File: src/rtl/decim_sequencer.sv
// Timing/enable sequencer for the PDM decimation chain (mic clock, stage strobes, wake/settle FSM).
// Optional output sample counter is enabled by defining DECIM_SAMPLE_CNT_EN.
module decim_sequencer #(
    parameter int CLK_DIV  = 4,
    parameter int CIC_R    = 16,
    parameter int HB1_R    = 4,
    parameter int HB2_R    = 3,
    parameter int MIC_WAKE = 64,
    parameter int SETTLE_N = 8
) (
    input  logic        clk,
    input  logic        rst_n,
    input  logic        enable,
    output logic        mic_clk,
    output logic        pdm_sample_en,
    output logic        cic_en,
    output logic        hb1_en,
    output logic        hb2_en,
    output logic        filt_clr,
    output logic        audio_valid,
    output logic [1:0]  state,
    output logic [15:0] sample_cnt
);

    typedef enum logic [1:0] {
        IDLE   = 2'd0,
        WAKE   = 2'd1,
        SETTLE = 2'd2,
        RUN    = 2'd3
    } state_t;

    localparam int DIV_W    = (CLK_DIV  > 1) ? $clog2(CLK_DIV)  : 1;
    localparam int CIC_W    = (CIC_R    > 1) ? $clog2(CIC_R)    : 1;
    localparam int HB1_W    = (HB1_R    > 1) ? $clog2(HB1_R)    : 1;
    localparam int HB2_W    = (HB2_R    > 1) ? $clog2(HB2_R)    : 1;
    localparam int WAKE_W   = (MIC_WAKE > 1) ? $clog2(MIC_WAKE) : 1;
    localparam int SETTLE_W = (SETTLE_N > 1) ? $clog2(SETTLE_N) : 1;

    localparam logic [DIV_W-1:0]    DIV_MAX    = DIV_W'(CLK_DIV - 1);
    localparam logic [CIC_W-1:0]    CIC_MAX    = CIC_W'(CIC_R - 1);
    localparam logic [HB1_W-1:0]    HB1_MAX    = HB1_W'(HB1_R - 1);
    localparam logic [HB2_W-1:0]    HB2_MAX    = HB2_W'(HB2_R - 1);
    localparam logic [WAKE_W-1:0]   WAKE_MAX   = WAKE_W'(MIC_WAKE - 1);
    localparam logic [SETTLE_W-1:0] SETTLE_MAX = SETTLE_W'(SETTLE_N - 1);

    state_t              state_q;
    logic [DIV_W-1:0]    div_cnt_q;
    logic [CIC_W-1:0]    cic_cnt_q;
    logic [HB1_W-1:0]    hb1_cnt_q;
    logic [HB2_W-1:0]    hb2_cnt_q;
    logic [WAKE_W-1:0]   wake_cnt_q;
    logic [SETTLE_W-1:0] settle_cnt_q;
    logic                mic_clk_q;
    logic                pdm_en_q;
    logic                cic_en_q;
    logic                hb1_en_q;
    logic                hb2_en_q;
    logic                filt_clr_q;
    logic                audio_valid_q;

    logic div_wrap_d;
    logic rise_d;

    // rise_d marks the edge on which the registered mic_clk goes 0->1.
    assign div_wrap_d = (div_cnt_q == DIV_MAX);
    assign rise_d     = div_wrap_d && !mic_clk_q;

    always_ff @(posedge clk or negedge rst_n) begin
        if (!rst_n) begin
            state_q       <= IDLE;
            div_cnt_q     <= '0;
            cic_cnt_q     <= '0;
            hb1_cnt_q     <= '0;
            hb2_cnt_q     <= '0;
            wake_cnt_q    <= '0;
            settle_cnt_q  <= '0;
            mic_clk_q     <= 1'b0;
            pdm_en_q      <= 1'b0;
            cic_en_q      <= 1'b0;
            hb1_en_q      <= 1'b0;
            hb2_en_q      <= 1'b0;
            filt_clr_q    <= 1'b0;
            audio_valid_q <= 1'b0;
        end else if (state_q == IDLE || !enable) begin
            // Idle or disable: everything cleared, in-flight strobes dropped.
            state_q       <= (state_q == IDLE && enable) ? WAKE : IDLE;
            filt_clr_q    <= (state_q == IDLE) && enable;
            div_cnt_q     <= '0;
            cic_cnt_q     <= '0;
            hb1_cnt_q     <= '0;
            hb2_cnt_q     <= '0;
            wake_cnt_q    <= '0;
            settle_cnt_q  <= '0;
            mic_clk_q     <= 1'b0;
            pdm_en_q      <= 1'b0;
            cic_en_q      <= 1'b0;
            hb1_en_q      <= 1'b0;
            hb2_en_q      <= 1'b0;
            audio_valid_q <= 1'b0;
        end else begin
            filt_clr_q <= 1'b0;
            div_cnt_q  <= div_wrap_d ? '0 : div_cnt_q + DIV_W'(1);
            if (div_wrap_d) begin
                mic_clk_q <= ~mic_clk_q;
            end

            pdm_en_q <= rise_d && (state_q == SETTLE || state_q == RUN);

            if (pdm_en_q) begin
                cic_cnt_q <= (cic_cnt_q == CIC_MAX) ? '0 : cic_cnt_q + CIC_W'(1);
            end
            cic_en_q <= pdm_en_q && (cic_cnt_q == CIC_MAX);

            if (cic_en_q) begin
                hb1_cnt_q <= (hb1_cnt_q == HB1_MAX) ? '0 : hb1_cnt_q + HB1_W'(1);
            end
            hb1_en_q <= cic_en_q && (hb1_cnt_q == HB1_MAX);

            if (hb1_en_q) begin
                hb2_cnt_q <= (hb2_cnt_q == HB2_MAX) ? '0 : hb2_cnt_q + HB2_W'(1);
            end
            hb2_en_q <= hb1_en_q && (hb2_cnt_q == HB2_MAX);

            audio_valid_q <= hb2_en_q && (state_q == RUN);

            case (state_q)
                WAKE: begin
                    if (rise_d) begin
                        if (wake_cnt_q == WAKE_MAX) begin
                            wake_cnt_q <= '0;
                            state_q    <= SETTLE;
                        end else begin
                            wake_cnt_q <= wake_cnt_q + WAKE_W'(1);
                        end
                    end
                end
                SETTLE: begin
                    if (hb2_en_q) begin
                        if (settle_cnt_q == SETTLE_MAX) begin
                            settle_cnt_q <= '0;
                            state_q      <= RUN;
                        end else begin
                            settle_cnt_q <= settle_cnt_q + SETTLE_W'(1);
                        end
                    end
                end
                default: begin
                end
            endcase
        end
    end

`ifdef DECIM_SAMPLE_CNT_EN
    logic [15:0] sample_cnt_q;

    always_ff @(posedge clk or negedge rst_n) begin
        if (!rst_n) begin
            sample_cnt_q <= '0;
        end else if (state_q == IDLE && enable) begin
            sample_cnt_q <= '0;
        end else if (audio_valid_q) begin
            sample_cnt_q <= sample_cnt_q + 16'd1;
        end
    end

    assign sample_cnt = sample_cnt_q;
`else
    assign sample_cnt = '0;
`endif

    assign mic_clk       = mic_clk_q;
    assign pdm_sample_en = pdm_en_q;
    assign cic_en        = cic_en_q;
    assign hb1_en        = hb1_en_q;
    assign hb2_en        = hb2_en_q;
    assign filt_clr      = filt_clr_q;
    assign audio_valid   = audio_valid_q;
    assign state         = state_q;

endmodule
File: config.mk
export PLATFORM = asap7
export DESIGN_NAME = decim_sequencer
export DESIGN_NICKNAME = d
export VERILOG_FILES = /design/src/rtl/decim_sequencer.sv
export SDC_FILE = /design/constraint.sdc
export NUM_CORES = 1
export LEC_CHECK = 0
export BUFFER_PORTS_ARGS = -buffer_cell BUFx2_ASAP7_75t_R
export CORE_MARGIN = 3
export CORE_UTILIZATION = 29
export CORNER = TC
export DETAILED_ROUTE_END_ITERATION = 6
export PLACE_DENSITY_LB_ADDON = 0.1
export RECOVER_POWER = 25
export SLEW_MARGIN = 30
export SYNTH_ARGS = -nofsm -noshare
export SYNTH_HDL_FRONTEND = slang
export SYNTH_SLANG_ARGS = --single-unit
File: constraint.sdc
# times in ps, capacitances in fF
create_clock -name clk -period 215 [get_ports clk]
set_input_delay 0 -clock clk [delete_from_list [all_inputs] [get_ports clk]]
set_output_delay 0 -clock clk [all_outputs]
set_load 5 [all_outputs]
Yosys cells after proc, flatten, opt, wreduce, memory -nomap -nowiden
Cells that the tools add are included.
{"block": "word_totals", "wordCells": 92, "register_bits": 28, "out_inout_bits": 25}
{"block": "op_classes", "n_bitwise": 1, "muxes": 34, "n_eq_ne": 13, "n_addsub": 6, "n_reduce_logical": 24}
{"cell": "2-to-1 mux 2 bit", "count": 13}
{"cell": "2-to-1 mux 6 bit", "count": 4}
{"cell": "nonzero test 2 bit", "count": 8}
{"cell": "2-to-1 mux 3 bit", "count": 4}
{"cell": "2-to-1 mux 4 bit", "count": 3}
{"cell": "== test 2 bit, second input constant", "count": 5}
{"cell": "2-to-1 mux 1 bit", "count": 9}
{"cell": "inequality test 3 bit, second input constant", "count": 3}
{"cell": "logical AND 1 bit", "count": 7}
{"cell": "adder 2 x 1 -> 2 bit, second input constant", "count": 3}
{"cell": "adder 6 x 1 -> 6 bit, second input constant", "count": 1}
{"cell": "== test 6 bit, second input constant", "count": 1}
{"cell": "AND reduction 5 bit", "count": 1}
{"cell": "adder 4 x 1 -> 4 bit, second input constant", "count": 1}
{"cell": "== test 4 bit, second input constant", "count": 1}
{"cell": "case mux 2 bit (2 select lines)", "count": 1}
{"cell": "AND reduction 2 bit", "count": 2}
{"cell": "adder 3 x 1 -> 3 bit, second input constant", "count": 1}
{"cell": "== test 3 bit, second input constant", "count": 1}
{"cell": "inequality test 3 x 2 -> 1 bit, second input constant", "count": 1}
{"cell": "nonzero test 3 bit", "count": 1}
{"cell": "== test 2 x 1 -> 1 bit, second input constant", "count": 1}
{"cell": "zero test 1 bit", "count": 2}
{"cell": "zero test 2 bit", "count": 1}
{"cell": "2 further kinds", "count": 3}

Depth between registers and ports, before layout
Gate-level depths: netlist of run 1.
{"block": "logic_depth", "word_depth": 5, "depth_mapped": 6, "mapped_depth_nobuf": 4}

Worst setup path after synthesis of run 1
No wires, ideal clock.
{"block": "synth_path", "kind": "reg2reg", "start": "register wake_cnt_q[0]", "end": "register wake_cnt_q[3]", "synth_period_minus_slack_ps": 249.2, "path_stages_with_launch": 6, "setup_slack_ps": -34.2, "t_required_ps": 196.5, "t_arrival_ps": 230.7, "cell_sequence": "DFFASRHQNx1 OR3x1 OR5x1 BUFx3 XOR2x2 AND2x4"}
{"block": "synth_via", "elab_chain_len": 5, "word_cells_on_any_way": 6, "classes_between": "add/sub (1); eq/ne (1); mux (4)"}
{"element": "from (decl)", "line_no": "51", "source": "logic [WAKE_W-1:0] wake_cnt_q;"}
{"element": "from (signal assigned)", "line_no": "133", "source": "wake_cnt_q <= wake_cnt_q + WAKE_W'(1);"}
{"element": "adder 6 x 1 -> 6 bit or == test 6 bit (tied branches)", "line_no": "133, 129"}
{"element": "2-to-1 mux 6 bit *", "line_no": "129", "source": "if (wake_cnt_q == WAKE_MAX) begin"}
{"element": "2-to-1 mux 6 bit *", "line_no": "128", "source": "if (rise_d) begin"}
{"element": "2-to-1 mux 6 bit *", "line_no": "126", "source": "case (state_q)"}
{"element": "2-to-1 mux 6 bit *", "line_no": "84", "source": "end else if (state_q == IDLE || !enable) begin"}
Every way passes the cells marked *; elsewhere a longest branch is shown, timed or not. The select of a mux whose other input is x is not followed.
A chain may end at the register's enable or synchronous reset.

Final worst setup path of run 1
Ends and elaborated chain as after synthesis.

==> results of run 1 <==
[final timing paths]
check                                                from                   endpoint  slack, ps  depth (start not counted)
min in group asynchronous                           rst_n  wake_cnt_q[2]$_DFFE_PN0P_          5                          4
worst min register to register   cic_cnt_q[3]$_DFFE_PN0P_           cic_en$_DFF_PN0_         66                          2
worst max-delay path            wake_cnt_q[0]$_DFFE_PN0P_  wake_cnt_q[3]$_DFFE_PN0P_        -24                          4
worst max register to register  wake_cnt_q[0]$_DFFE_PN0P_  wake_cnt_q[3]$_DFFE_PN0P_        -24                          4
worst min-delay path                               enable   hb1_cnt_q[0]$_DFFE_PN0P_          4                          4
max in group asynchronous                           rst_n           hb2_en$_DFF_PN0_        173                          4
[what timing repair did]
| item | in CTS | in global routing |
|---|---|---|
| pin swaps | 6 | 6 |
| endpoints found under the setup margin | 12 | 12 |
| endpoints found under the hold margin | 39 | 0 |
| setup buffers | 4 | 3 |
| hold buffers | 5 | 0 |
| resized for setup | 1 | 6 |
[cell type report]
cell class / count / area (sq um) / area share (%)
clock inverters: 1 / 0.07290 / 0.2684
flip-flops and latches: 28 / 10.61 / 39.08
clock buffers: 3 / 0.2187 / 0.8052
multi-input cells: 72 / 7.975 / 29.36
tie cells: 44 / 1.925 / 7.085
well taps: 60 / 1.750 / 6.441
repair buffers: 45 / 3.922 / 14.44
inverters: 14 / 0.6853 / 2.523
[sequential cells by signal, indices dropped and copies added, names as in the netlist, 2 cells and up]
signal        flops
cic_cnt_q         4
settle_cnt_q      3
wake_cnt_q        6
div_cnt_q         2
state             2
hb1_cnt_q         2
hb2_cnt_q         2
[synth_stat cells (2+ instances only)]
| master | number |
|---|---|
| AND2x2 | 7 |
| AND2x4 | 2 |
| AND3x1 | 12 |
| AND3x2 | 2 |
| AND4x1 | 2 |
| BUFx2 | 17 |
| BUFx3 | 5 |
| DFFASRHQNx1 | 28 |
| INVx1 | 11 |
| INVx2 | 3 |
| NAND2x1 | 3 |
| NOR2x1 | 2 |
| OA21x2 | 2 |
| OAI21x1 | 7 |
| OR2x2 | 3 |
| OR3x1 | 8 |
| OR4x1 | 4 |
| OR5x1 | 2 |
| XOR2x2 | 8 |
[critical path: cells and delay by family (launching register included)]
kind          cells  cell delay [ps]
simple gates      3              115
flops             1               69
xor+xnor          1               42
[per-layer routing]
metal  GRT usage, %  routed length (um)
M6                0                   0
M4            1.252                  30
M3            5.515                 231
M7                0                   0
M2            4.756                 160
M5           0.5124                   8
[through the flow]
stage	worst slack (ps)	power (mW)	cell area (sq um)	setup TNS, ps	std cells
floorplan	-31.36	0.1173	22.88	-97.42	180
global placement	-25.15	0.1199	25.62	-67.61	251
detailed placement	-29.35	0.1199	25.62	-74.58	251
CTS	-27.35	0.1860	26.64	-91.76	264
global route	-31.71	0.1960	27.16	-165.3	267
finish	-24.41	0.1868	27.16	-89.43	267
[power by group through the flow]
stage	sequential, mW	combinational [mW]	clock [mW]
2_1_floorplan	0.0902	0.0271	0
3_3_place_gp	0.0902	0.0298	0
3_5_place_dp	0.0902	0.0298	0
4_1_cts	0.0866	0.0325	0.0668
5_1_grt	0.0866	0.0377	0.0718
6_report	0.0865	0.0354	0.0650
[cells by family (layout without fill, tap and decap cells)]
group	after synthesis	count (layout)
compound gates	15	15
xor+xnor	9	9
buf+inv	36	63
flops	28	28
other cells	2	44
simple gates	48	48
==> flow_metrics.py, run 1 <==
metrics = {
    "run_status": {
        "outcome": "finished, violations left",
        "violations": "setup timing",
    },
    "global_routing": {
        "grt_pass1_wl_um": 672,
        "overflow": 0,
        "grt_pass1_vias": 1321,
        "track_usage_pct": 2.501,
        "grt_max_degree": 29,
    },
    "synthesis": {
        "ys_seq_elements": 28,
        "synth_area_sq_um": 20.89,
        "synth.top_cells.by_area": "DFFASRHQNx1 (51%), XOR2x2 (6.1%), BUFx2 (5.9%)",
        "ys_seq_area_share_pct": 50.80,
        "yosysWarnings": 1,
        "synth_comb_area_leader": "simple AND/OR/NAND/NOR gates",
        "async_flop_share_pct": 100.0,
        "synthAdderAreaFrac_pct": 0,
        "synth_top_area_cell": "DFFASRHQNx1",
        "ys.flop_type": "DFFASRHQNx1",
        "yosys.cell_types.count": 29,
        "synth_compound_area_share_pct": 9.072,
        "synth_xor_area_share_pct": 6.909,
        "syn_inst": 138,
        "synth-simple-area-share_pct": 21.63,
        "yosys.area.top_type_share_pct": 50.80,
        "avgSynthCellArea_sq_um": 0.1514,
    },
    "floorplanning": {
        "start_util_pct": 30.62,
        "core_region_area_sq_um": 68.23,
        "die_x_um": 14.49,
        "dieHeight_um": 14.49,
        "io_pins": 28,
        "die-area_sq_um": 209.9,
        "rows": 30,
    },
    "setup_path": {
        "critical_path_required_ps": 255,
        "endpoint_kind": "register",
        "worstSetupPathType": "register to register",
        "cp_max_fo": 5,
        "cp_data_arrival_time_ps": 280,
        "cp_cell_sequence": "OR3x1 > OR5x1 > XOR2x2 > AND2x4",
        "startpoint_type": "register",
        "crit_path_max_incr_delay_ps": 69,
        "cp_slowest_cell": "DFFASRHQNx1",
    },
    "clock_tree": {
        "cts_tree": "done",
        "cts_buffers": 3,
        "path_clk_slew_ps": 51,
        "cts_buffer_depth": 2,
        "cts_sinks": 28,
        "clk_latency_ps": 54,
        "htree_num_levels": 1,
        "cts-root-buf": "BUFx2",
    },
    "routing": {
        "drc": 0,
        "drt_iter0_markers": 17,
        "drt-vias-per-instance": 5.041,
        "dr.pass1.iters": 2,
        "ant_nets": 0,
        "num_vias": 1346,
        "wl_um": 431,
        "wl_per_cell_um": 1.614,
    },
    "sta": {
        "setup_slack_ps": -24.41,
        "finalSetupViolations": 8,
        "slew_headroom_pct": 59.11,
        "fin_crit_ps": 239.4,
        "fin_hold_ws_ps": 4.383,
        "finalCritPeriodShare_pct": 111.4,
        "max_freq_ghz": 4.177,
        "hold_viol_final": 0,
        "rsz0062_at_grt": "true",
        "slew_viol_final": 0,
        "worst_slew_pin_slew_ps": 130.9,
        "final.setup_skew_ps": 7.061,
    },
    "run": {
        "cap_violations": 0,
    },
    "finish": {
        "nFillCells": 351,
        "drive_above_1_share_pct": 39.61,
        "final_cell_mix": "DFFASRHQNx1 (28), TIEHIx1 (28), BUFx3 (26)",
        "area_delta_synth_final_pct": 30.01,
        "utilization_pct": 39.81,
        "final_nets": 211,
        "diodes": 0,
    },
    "power_and_ir_drop": {
        "switchingPower_mw": 0.07448,
        "swShare_pct": 39.87,
        "pwr-share-comb_pct": 18.9,
        "pwr-share-seq_pct": 46.3,
        "p_per_area_mw_per_mm2": 6878,
        "ir_drop_mv": 2.331,
        "cellLeakagePower_nw": 20.74,
        "clkPwrFrac_pct": 34.8,
        "p_int_mw": 0.1123,
    },
    "placed_design": {
        "numPortBuffers": 11,
        "place.gp.congestion": 0.4926,
        "dp_hpwl_um": 328.6,
    },
    "hold_path": {
        "hold_path.class": "primary input to register",
    },
}
Note: power is estimated with default switching activity, not from simulation.
==> run 2, diff against run 1 <==
CORE_UTILIZATION = 50   (was 29)
==> run 2 against run 1 <==
  * The flow still finishes with violations (setup timing)
  * Routed wire length down 2.8%
  * Highest routed layer unchanged
  * Sequential cell count unchanged
  * Final area up 0.75%
  * Combinational power up 3%
==> flow_metrics.py, run 2 (synthesis results as in run 1) <==
metrics = {
    "sta": {
        "fin_tns_setup_ps": -145.9,
        "fin_crit_ps": 242.1,
        "finalCritPeriodShare_pct": 112.6,
        "max_freq_ghz": 4.131,
        "hold_viol_final": 0,
        "setup_slack_ps": -27.08,
        "slew_viol_final": 0,
        "finalSetupViolations": 10,
        "worst_slew_pin_slew_ps": 119.0,
        "final.setup_skew_ps": 4.831,
        "slew_headroom_pct": 62.80,
        "rsz0062_at_grt": "true",
    },
    "floorplanning": {
        "rows": 23,
        "dieHeight_um": 12.46,
        "io_pins": 28,
        "core_region_area_sq_um": 39.91,
        "start_util_pct": 52.36,
        "die-area_sq_um": 155.4,
        "die_x_um": 12.46,
    },
    "finish": {
        "regMostFlops": "wake_cnt_q",
        "diodes": 0,
        "utilization_pct": 68.58,
        "area_delta_synth_final_pct": 30.99,
        "largest_reg_flops": 6,
        "final_cell_mix": "DFFASRHQNx1 (28), TIEHIx1 (28), BUFx3 (27)",
        "drive_above_1_share_pct": 40.95,
        "final_nets": 214,
        "nFillCells": 222,
        "reg_top3": "wake_cnt_q: 6 flops, cic_cnt_q: 4 flops, settle_cnt_q: 3 flops",
    },
    "run_status": {
        "violations": "setup timing",
        "outcome": "finished, violations left",
    },
    "routing": {
        "num_vias": 1412,
        "drt-vias-per-instance": 5.516,
        "drt_iter0_markers": 30,
        "ant_nets": 0,
        "drc": 0,
        "dr.pass1.iters": 2,
        "wl_per_cell_um": 1.637,
        "wl_um": 419,
    },
    "setup_path": {
        "worstSetupPathType": "register to register",
        "endpoint_kind": "register",
        "cp-startpoint": "wake_cnt_q[1]$_DFFE_PN0P_",
        "cp_cell_sequence": "OR3x1 > OR5x1 > XOR2x2 > AND2x4",
        "cp_data_arrival_time_ps": 281,
        "cp_slowest_cell": "DFFASRHQNx1",
        "startpoint_type": "register",
        "r2r_slack_ps": -27,
        "cp_max_fo": 6,
        "crit_family": "simple AND/OR/NAND/NOR gates",
        "crit_path_max_incr_delay_ps": 70,
        "path_buf_inv": 0,
        "critical_path_required_ps": 254,
        "reg2reg_from": "wake_cnt_q[1]$_DFFE_PN0P_",
    },
    "power_and_ir_drop": {
        "cellLeakagePower_nw": 22.18,
        "ir_drop_mv": 2.962,
        "p_per_area_mw_per_mm2": 7253,
    },
    "run": {
        "cap_violations": 0,
    },
    "clock_tree": {
        "cts_buffer_depth": 2,
        "cts_tree": "done",
        "cts-root-buf": "BUFx2",
        "cts_sinks": 28,
        "clk_latency_ps": 52,
        "path_clk_slew_ps": 46,
        "cts_buffers": 3,
        "htree_num_levels": 1,
    },
    "hold_path": {
        "hold_path.class": "primary input to asynchronous set/reset pin",
    },
    "global_routing": {
        "grt_pass1_vias": 1303,
        "track_usage_pct": 3.191,
        "overflow": 0,
        "grt_pass1_wl_um": 630,
        "grt_max_degree": 29,
    },
    "placed_design": {
        "place.gp.congestion": 0.4897,
        "dp_hpwl_um": 319.4,
        "numPortBuffers": 11,
    },
}
[run 2: changes by cell type in the layout (fill, tap and decap cells not counted)]
cell | previous run | this run
BUFx8 | 0 | 1
OR4x2 | 0 | 1
OR4x1 | 4 | 3
BUFx6f | 3 | 4
BUFx3 | 26 | 27
INVx3 | 1 | 0
BUFx12f | 0 | 1
[run 2: path summary, 6_finish.rpt]
path | endpoint | cells past startpoint
worst min-delay path | wake_cnt_q[4]$_DFFE_PN0P_ | 4
max in group asynchronous | state[0]$_DFFE_PN0P_ | 4
worst max register to register | wake_cnt_q[3]$_DFFE_PN0P_ | 4
worst max-delay path | wake_cnt_q[3]$_DFFE_PN0P_ | 4
worst min register to register | hb2_en$_DFF_PN0_ | 1
min in group clk | hb1_cnt_q[0]$_DFFE_PN0P_ | 4
[run 2: metrics by stage]
| step | total power [mW] | instance area, sq um | worst slack (ps) | hold WS [ps] | std cells |
|---|---|---|---|---|---|
| 4_1_cts | 0.1955 | 26.73 | -26.04 | 6.242 | 252 |
| 3_5_place_dp | 0.1190 | 25.12 | -25.25 | 24.26 | 236 |
| 2_1_floorplan | 0.1173 | 22.88 | -31.36 | -21.16 | 180 |
| 5_1_grt | 0.2060 | 27.37 | -33.50 | 6.524 | 256 |
| 6_report | 0.1985 | 27.37 | -27.08 | 5.062 | 256 |
| 3_3_place_gp | 0.1187 | 25.12 | -20.66 | 24.20 | 236 |
[run 2: final cells by class]
cell class	count	area, sq um	share of cell area [%]
clock buffers	4	0.3937	1.438
inverters	14	0.6853	2.504
flip-flops and latches	28	10.61	38.79
well taps	46	1.341	4.901
repair buffers	48	4.418	16.14
tie cells	44	1.925	7.032
multi-input cells	72	7.990	29.20
[run 2: worst reg2reg max path: cells and delay by family, from the launching register on]
kind             cells  stage delay (ps)
AND/OR/NAND/NOR      3              115
flip-flops           1               70
XOR/XNOR             1               44
[run 2: layer usage]
metal	vias up	global-route usage (%)	routed length [um]
M7	-	0	0
M6	0	0	0
M5	0	0.9799	18
M4	19	1.587	52
M3	90	6.879	211
M2	769	6.002	136
M1	534	-	-
[run 2: timing repair]
action,in CTS,in global routing
setup buffers,7,4
cloned,0,0
setup endpoints to repair,16,16
hold buffers,5,0
pin swaps,8,1
gates resized for setup,7,5
hold endpoints to repair,39,0
[run 2: where the power goes]
part | switching, mW | leakage [nW] | internal (mW)
clock network | 0.0453 | 0.443 | 0.0301
logic | 0.0256 | 17.7 | 0.0107
registers | 0.000853 | 4.00 | 0.0859
==> run 3, diff against run 2 <==
--- a/config.mk
+++ b/config.mk
@@ -7,6 +7,8 @@
 export LEC_CHECK = 0
 export BUFFER_PORTS_ARGS = -buffer_cell BUFx2_ASAP7_75t_R
+export CELL_PAD_IN_SITES_DETAIL_PLACEMENT = 0
+export CELL_PAD_IN_SITES_GLOBAL_PLACEMENT = 1
 export CORE_MARGIN = 3
-export CORE_UTILIZATION = 50
+export CORE_UTILIZATION = 41
 export CORNER = TC
 export DETAILED_ROUTE_END_ITERATION = 6
==> constraint.sdc (replaced) <==
# times in ps, capacitances in fF
create_clock -name clk -period 215 [get_ports clk]
set_input_delay 21.5 -clock clk [delete_from_list [all_inputs] [get_ports clk]]
set_output_delay 21.5 -clock clk [all_outputs]
set_load 5 [all_outputs]
==> run 3 against run 2 <==
  * The flow still finishes with violations (setup timing)
  * First-iteration DRC count is 13% higher
  * Maximum frequency grew 0.44%
  * Utilization shrank 10 points
  * Critical path depth unchanged
  * Clock-buffer cell count fell by 1
  * Final area increased by 2.3%
  * Clock power fell by 16%
  * Routed wire length increased by 0.48%
==> flow_metrics.py, run 3 (synthesis results as in run 1) <==
metrics = {
    "sta": {
        "hold_viol_final": 0,
        "max_freq_ghz": 4.149,
        "slew_viol_final": 0,
        "finalCritPeriodShare_pct": 112.1,
        "rsz0062_at_grt": "true",
        "fin_crit_ps": 241.0,
        "worst_slew_pin_slew_ps": 122.9,
        "setup_slack_ps": -26.03,
        "finalSetupViolations": 25,
        "final.setup_skew_ps": 5.073,
        "slew_headroom_pct": 61.59,
    },
    "routing": {
        "wl_m3_um": 193,
        "m2Wirelength_um": 154,
        "drt-vias-per-instance": 5.322,
        "m4WireLength_um": 58,
        "wl_um": 421,
        "drc": 0,
        "dr.pass1.iters": 2,
        "wl_per_cell_um": 1.595,
        "drt_iter0_markers": 34,
        "ant_nets": 0,
        "num_vias": 1405,
    },
    "setup_path": {
        "reg2regPathDepth": 4,
        "endpoint_kind": "register",
        "cp_slowest_cell": "DFFASRHQNx1",
        "r2r_slack_ps": -26,
        "startpoint_type": "register",
        "cp_max_fo": 5,
        "cp-startpoint": "wake_cnt_q[2]$_DFFE_PN0P_",
        "critical_path_required_ps": 258,
        "reg2reg_from": "wake_cnt_q[2]$_DFFE_PN0P_",
        "cp_cell_sequence": "OR3x1 > OR5x1 > XOR2x2 > AND2x4",
        "path_buf_inv": 0,
        "crit_path_max_incr_delay_ps": 72,
        "cp_data_arrival_time_ps": 284,
        "worstSetupPathType": "register to register",
        "crit_family": "simple AND/OR/NAND/NOR gates",
        "r2r_end": "wake_cnt_q[3]$_DFFE_PN0P_",
        "crit_cells": 4,
        "crit_end": "wake_cnt_q[3]$_DFFE_PN0P_",
    },
    "clock_tree": {
        "htree_num_levels": 1,
        "cts-root-buf": "BUFx2",
        "cts_buffer_depth": 2,
        "cts_tree": "done",
        "clk_latency_ps": 53,
        "cts_sinks": 28,
        "path_clk_slew_ps": 48,
        "cts_buffers": 3,
    },
    "global_routing": {
        "grt_pass1_wl_um": 638,
        "overflow": 0,
        "track_usage_pct": 2.817,
        "grt_max_degree": 29,
        "grt_pass1_vias": 1336,
    },
    "finish": {
        "diodes": 0,
        "area_delta_synth_final_pct": 33.99,
        "drive_above_1_share_pct": 42.06,
        "final_common_cell": "BUFx3",
        "final_nets": 218,
        "largest_reg_flops": 6,
        "reg_top3": "wake_cnt_q: 6 flops, cic_cnt_q: 4 flops, settle_cnt_q: 3 flops",
        "final_cell_mix": "BUFx3 (32), DFFASRHQNx1 (28), TIEHIx1 (28)",
        "instances_no_fill": 264,
        "regMostFlops": "wake_cnt_q",
    },
    "power_and_ir_drop": {
        "ir_drop_mv": 2.272,
        "cellLeakagePower_nw": 23.54,
        "p_per_area_mw_per_mm2": 6692,
    },
    "placed_design": {
        "place_ws_ps": -23.14,
        "dp_hpwl_um": 309.3,
        "place.gp.congestion": 0.5031,
        "dp.cells": 240,
        "numPortBuffers": 11,
    },
    "floorplanning": {
        "die_x_um": 13.14,
        "die-area_sq_um": 172.6,
        "rows": 25,
        "core_region_area_sq_um": 47.75,
        "start_util_pct": 43.76,
        "dieHeight_um": 13.14,
        "io_pins": 28,
    },
    "hold_path": {
        "hold_path.class": "primary input to asynchronous set/reset pin",
    },
    "run_status": {
        "outcome": "finished, violations left",
        "violations": "setup timing",
    },
    "run": {
        "cap_violations": 0,
    },
}
==> run 3: layer usage <==
| metal | track usage [%] | share of wire, % |
|---|---|---|
| M5 | 0.9371 | 3.6 |
| M2 | 5.409 | 37 |
| M6 | 0 | 0 |
| M3 | 5.221 | 46 |
| M4 | 2.248 | 14 |
| M7 | 0 | 0 |
==> run 3: metrics by stage <==
stage | TNS, ps | power, mW | instance area (sq um) | utilization, % | hold WS (ps)
after CTS | -200.9 | 0.1869 | 27.09 | 56.73 | 10.28
final | -211.8 | 0.1873 | 27.99 | 58.63 | 10.16
after global placement | -84.40 | 0.1198 | 25.24 | 52.86 | 46.03
after global routing | -327.6 | 0.1956 | 27.99 | 58.63 | 8.222
after floorplan | -97.42 | 0.1173 | 22.88 | - | 0.3373
after detailed placement | -99.36 | 0.1200 | 25.24 | 52.86 | 46.68
==> run 3: worst min path at each step <==
stage | end | slack (ps) | cells after the start
2_1_floorplan | audio_valid$_DFF_PN0_ | 0.3 | 0
3_3_place_gp | cic_cnt_q[2]$_DFFE_PN0P_ | 46 | 1
3_5_place_dp | cic_cnt_q[2]$_DFFE_PN0P_ | 47 | 1
4_1_cts | div_cnt_q[1]$_DFF_PN0_ | 10 | 3
5_1_grt | cic_cnt_q[0]$_DFFE_PN0P_ | 8 | 3
6_report | cic_cnt_q[2]$_DFFE_PN0P_ | 10 | 3
==> run 3: final cells by class <==
cell class,count,area [sq um]
inverters,14,0.6998
repair buffers,52,5.030
clock inverters,1,0.07290
fillers,251,19.76
multi-input cells,72,7.975
flip-flops and latches,28,10.61
clock buffers,3,0.2187
well taps,50,1.458
tie cells,44,1.925
==> run 3: timing repair <==
item	CTS	global route
pin swaps	8	5
gates cloned	0	0
setup buffers	9	8
hold buffers	3	0
endpoints found under the setup margin	14	29
hold endpoints to repair	35	0
gates resized for setup	12	5
==> run 3: worst min-delay path, stage by stage <==
cell	delay [ps]
BUFx2	13
BUFx2	16
BUFx2	57
==> run 3: where the power goes <==
| part | internal (mW) | switching (mW) | total (mW) |
|---|---|---|---|
| Combinational | 0.0115 | 0.0257 | 0.0372 |
| Clock | 0.0166 | 0.0469 | 0.0635 |
| Sequential | 0.0858 | 0.000797 | 0.0866 |
| Total | 0.114 | 0.0734 | 0.187 |
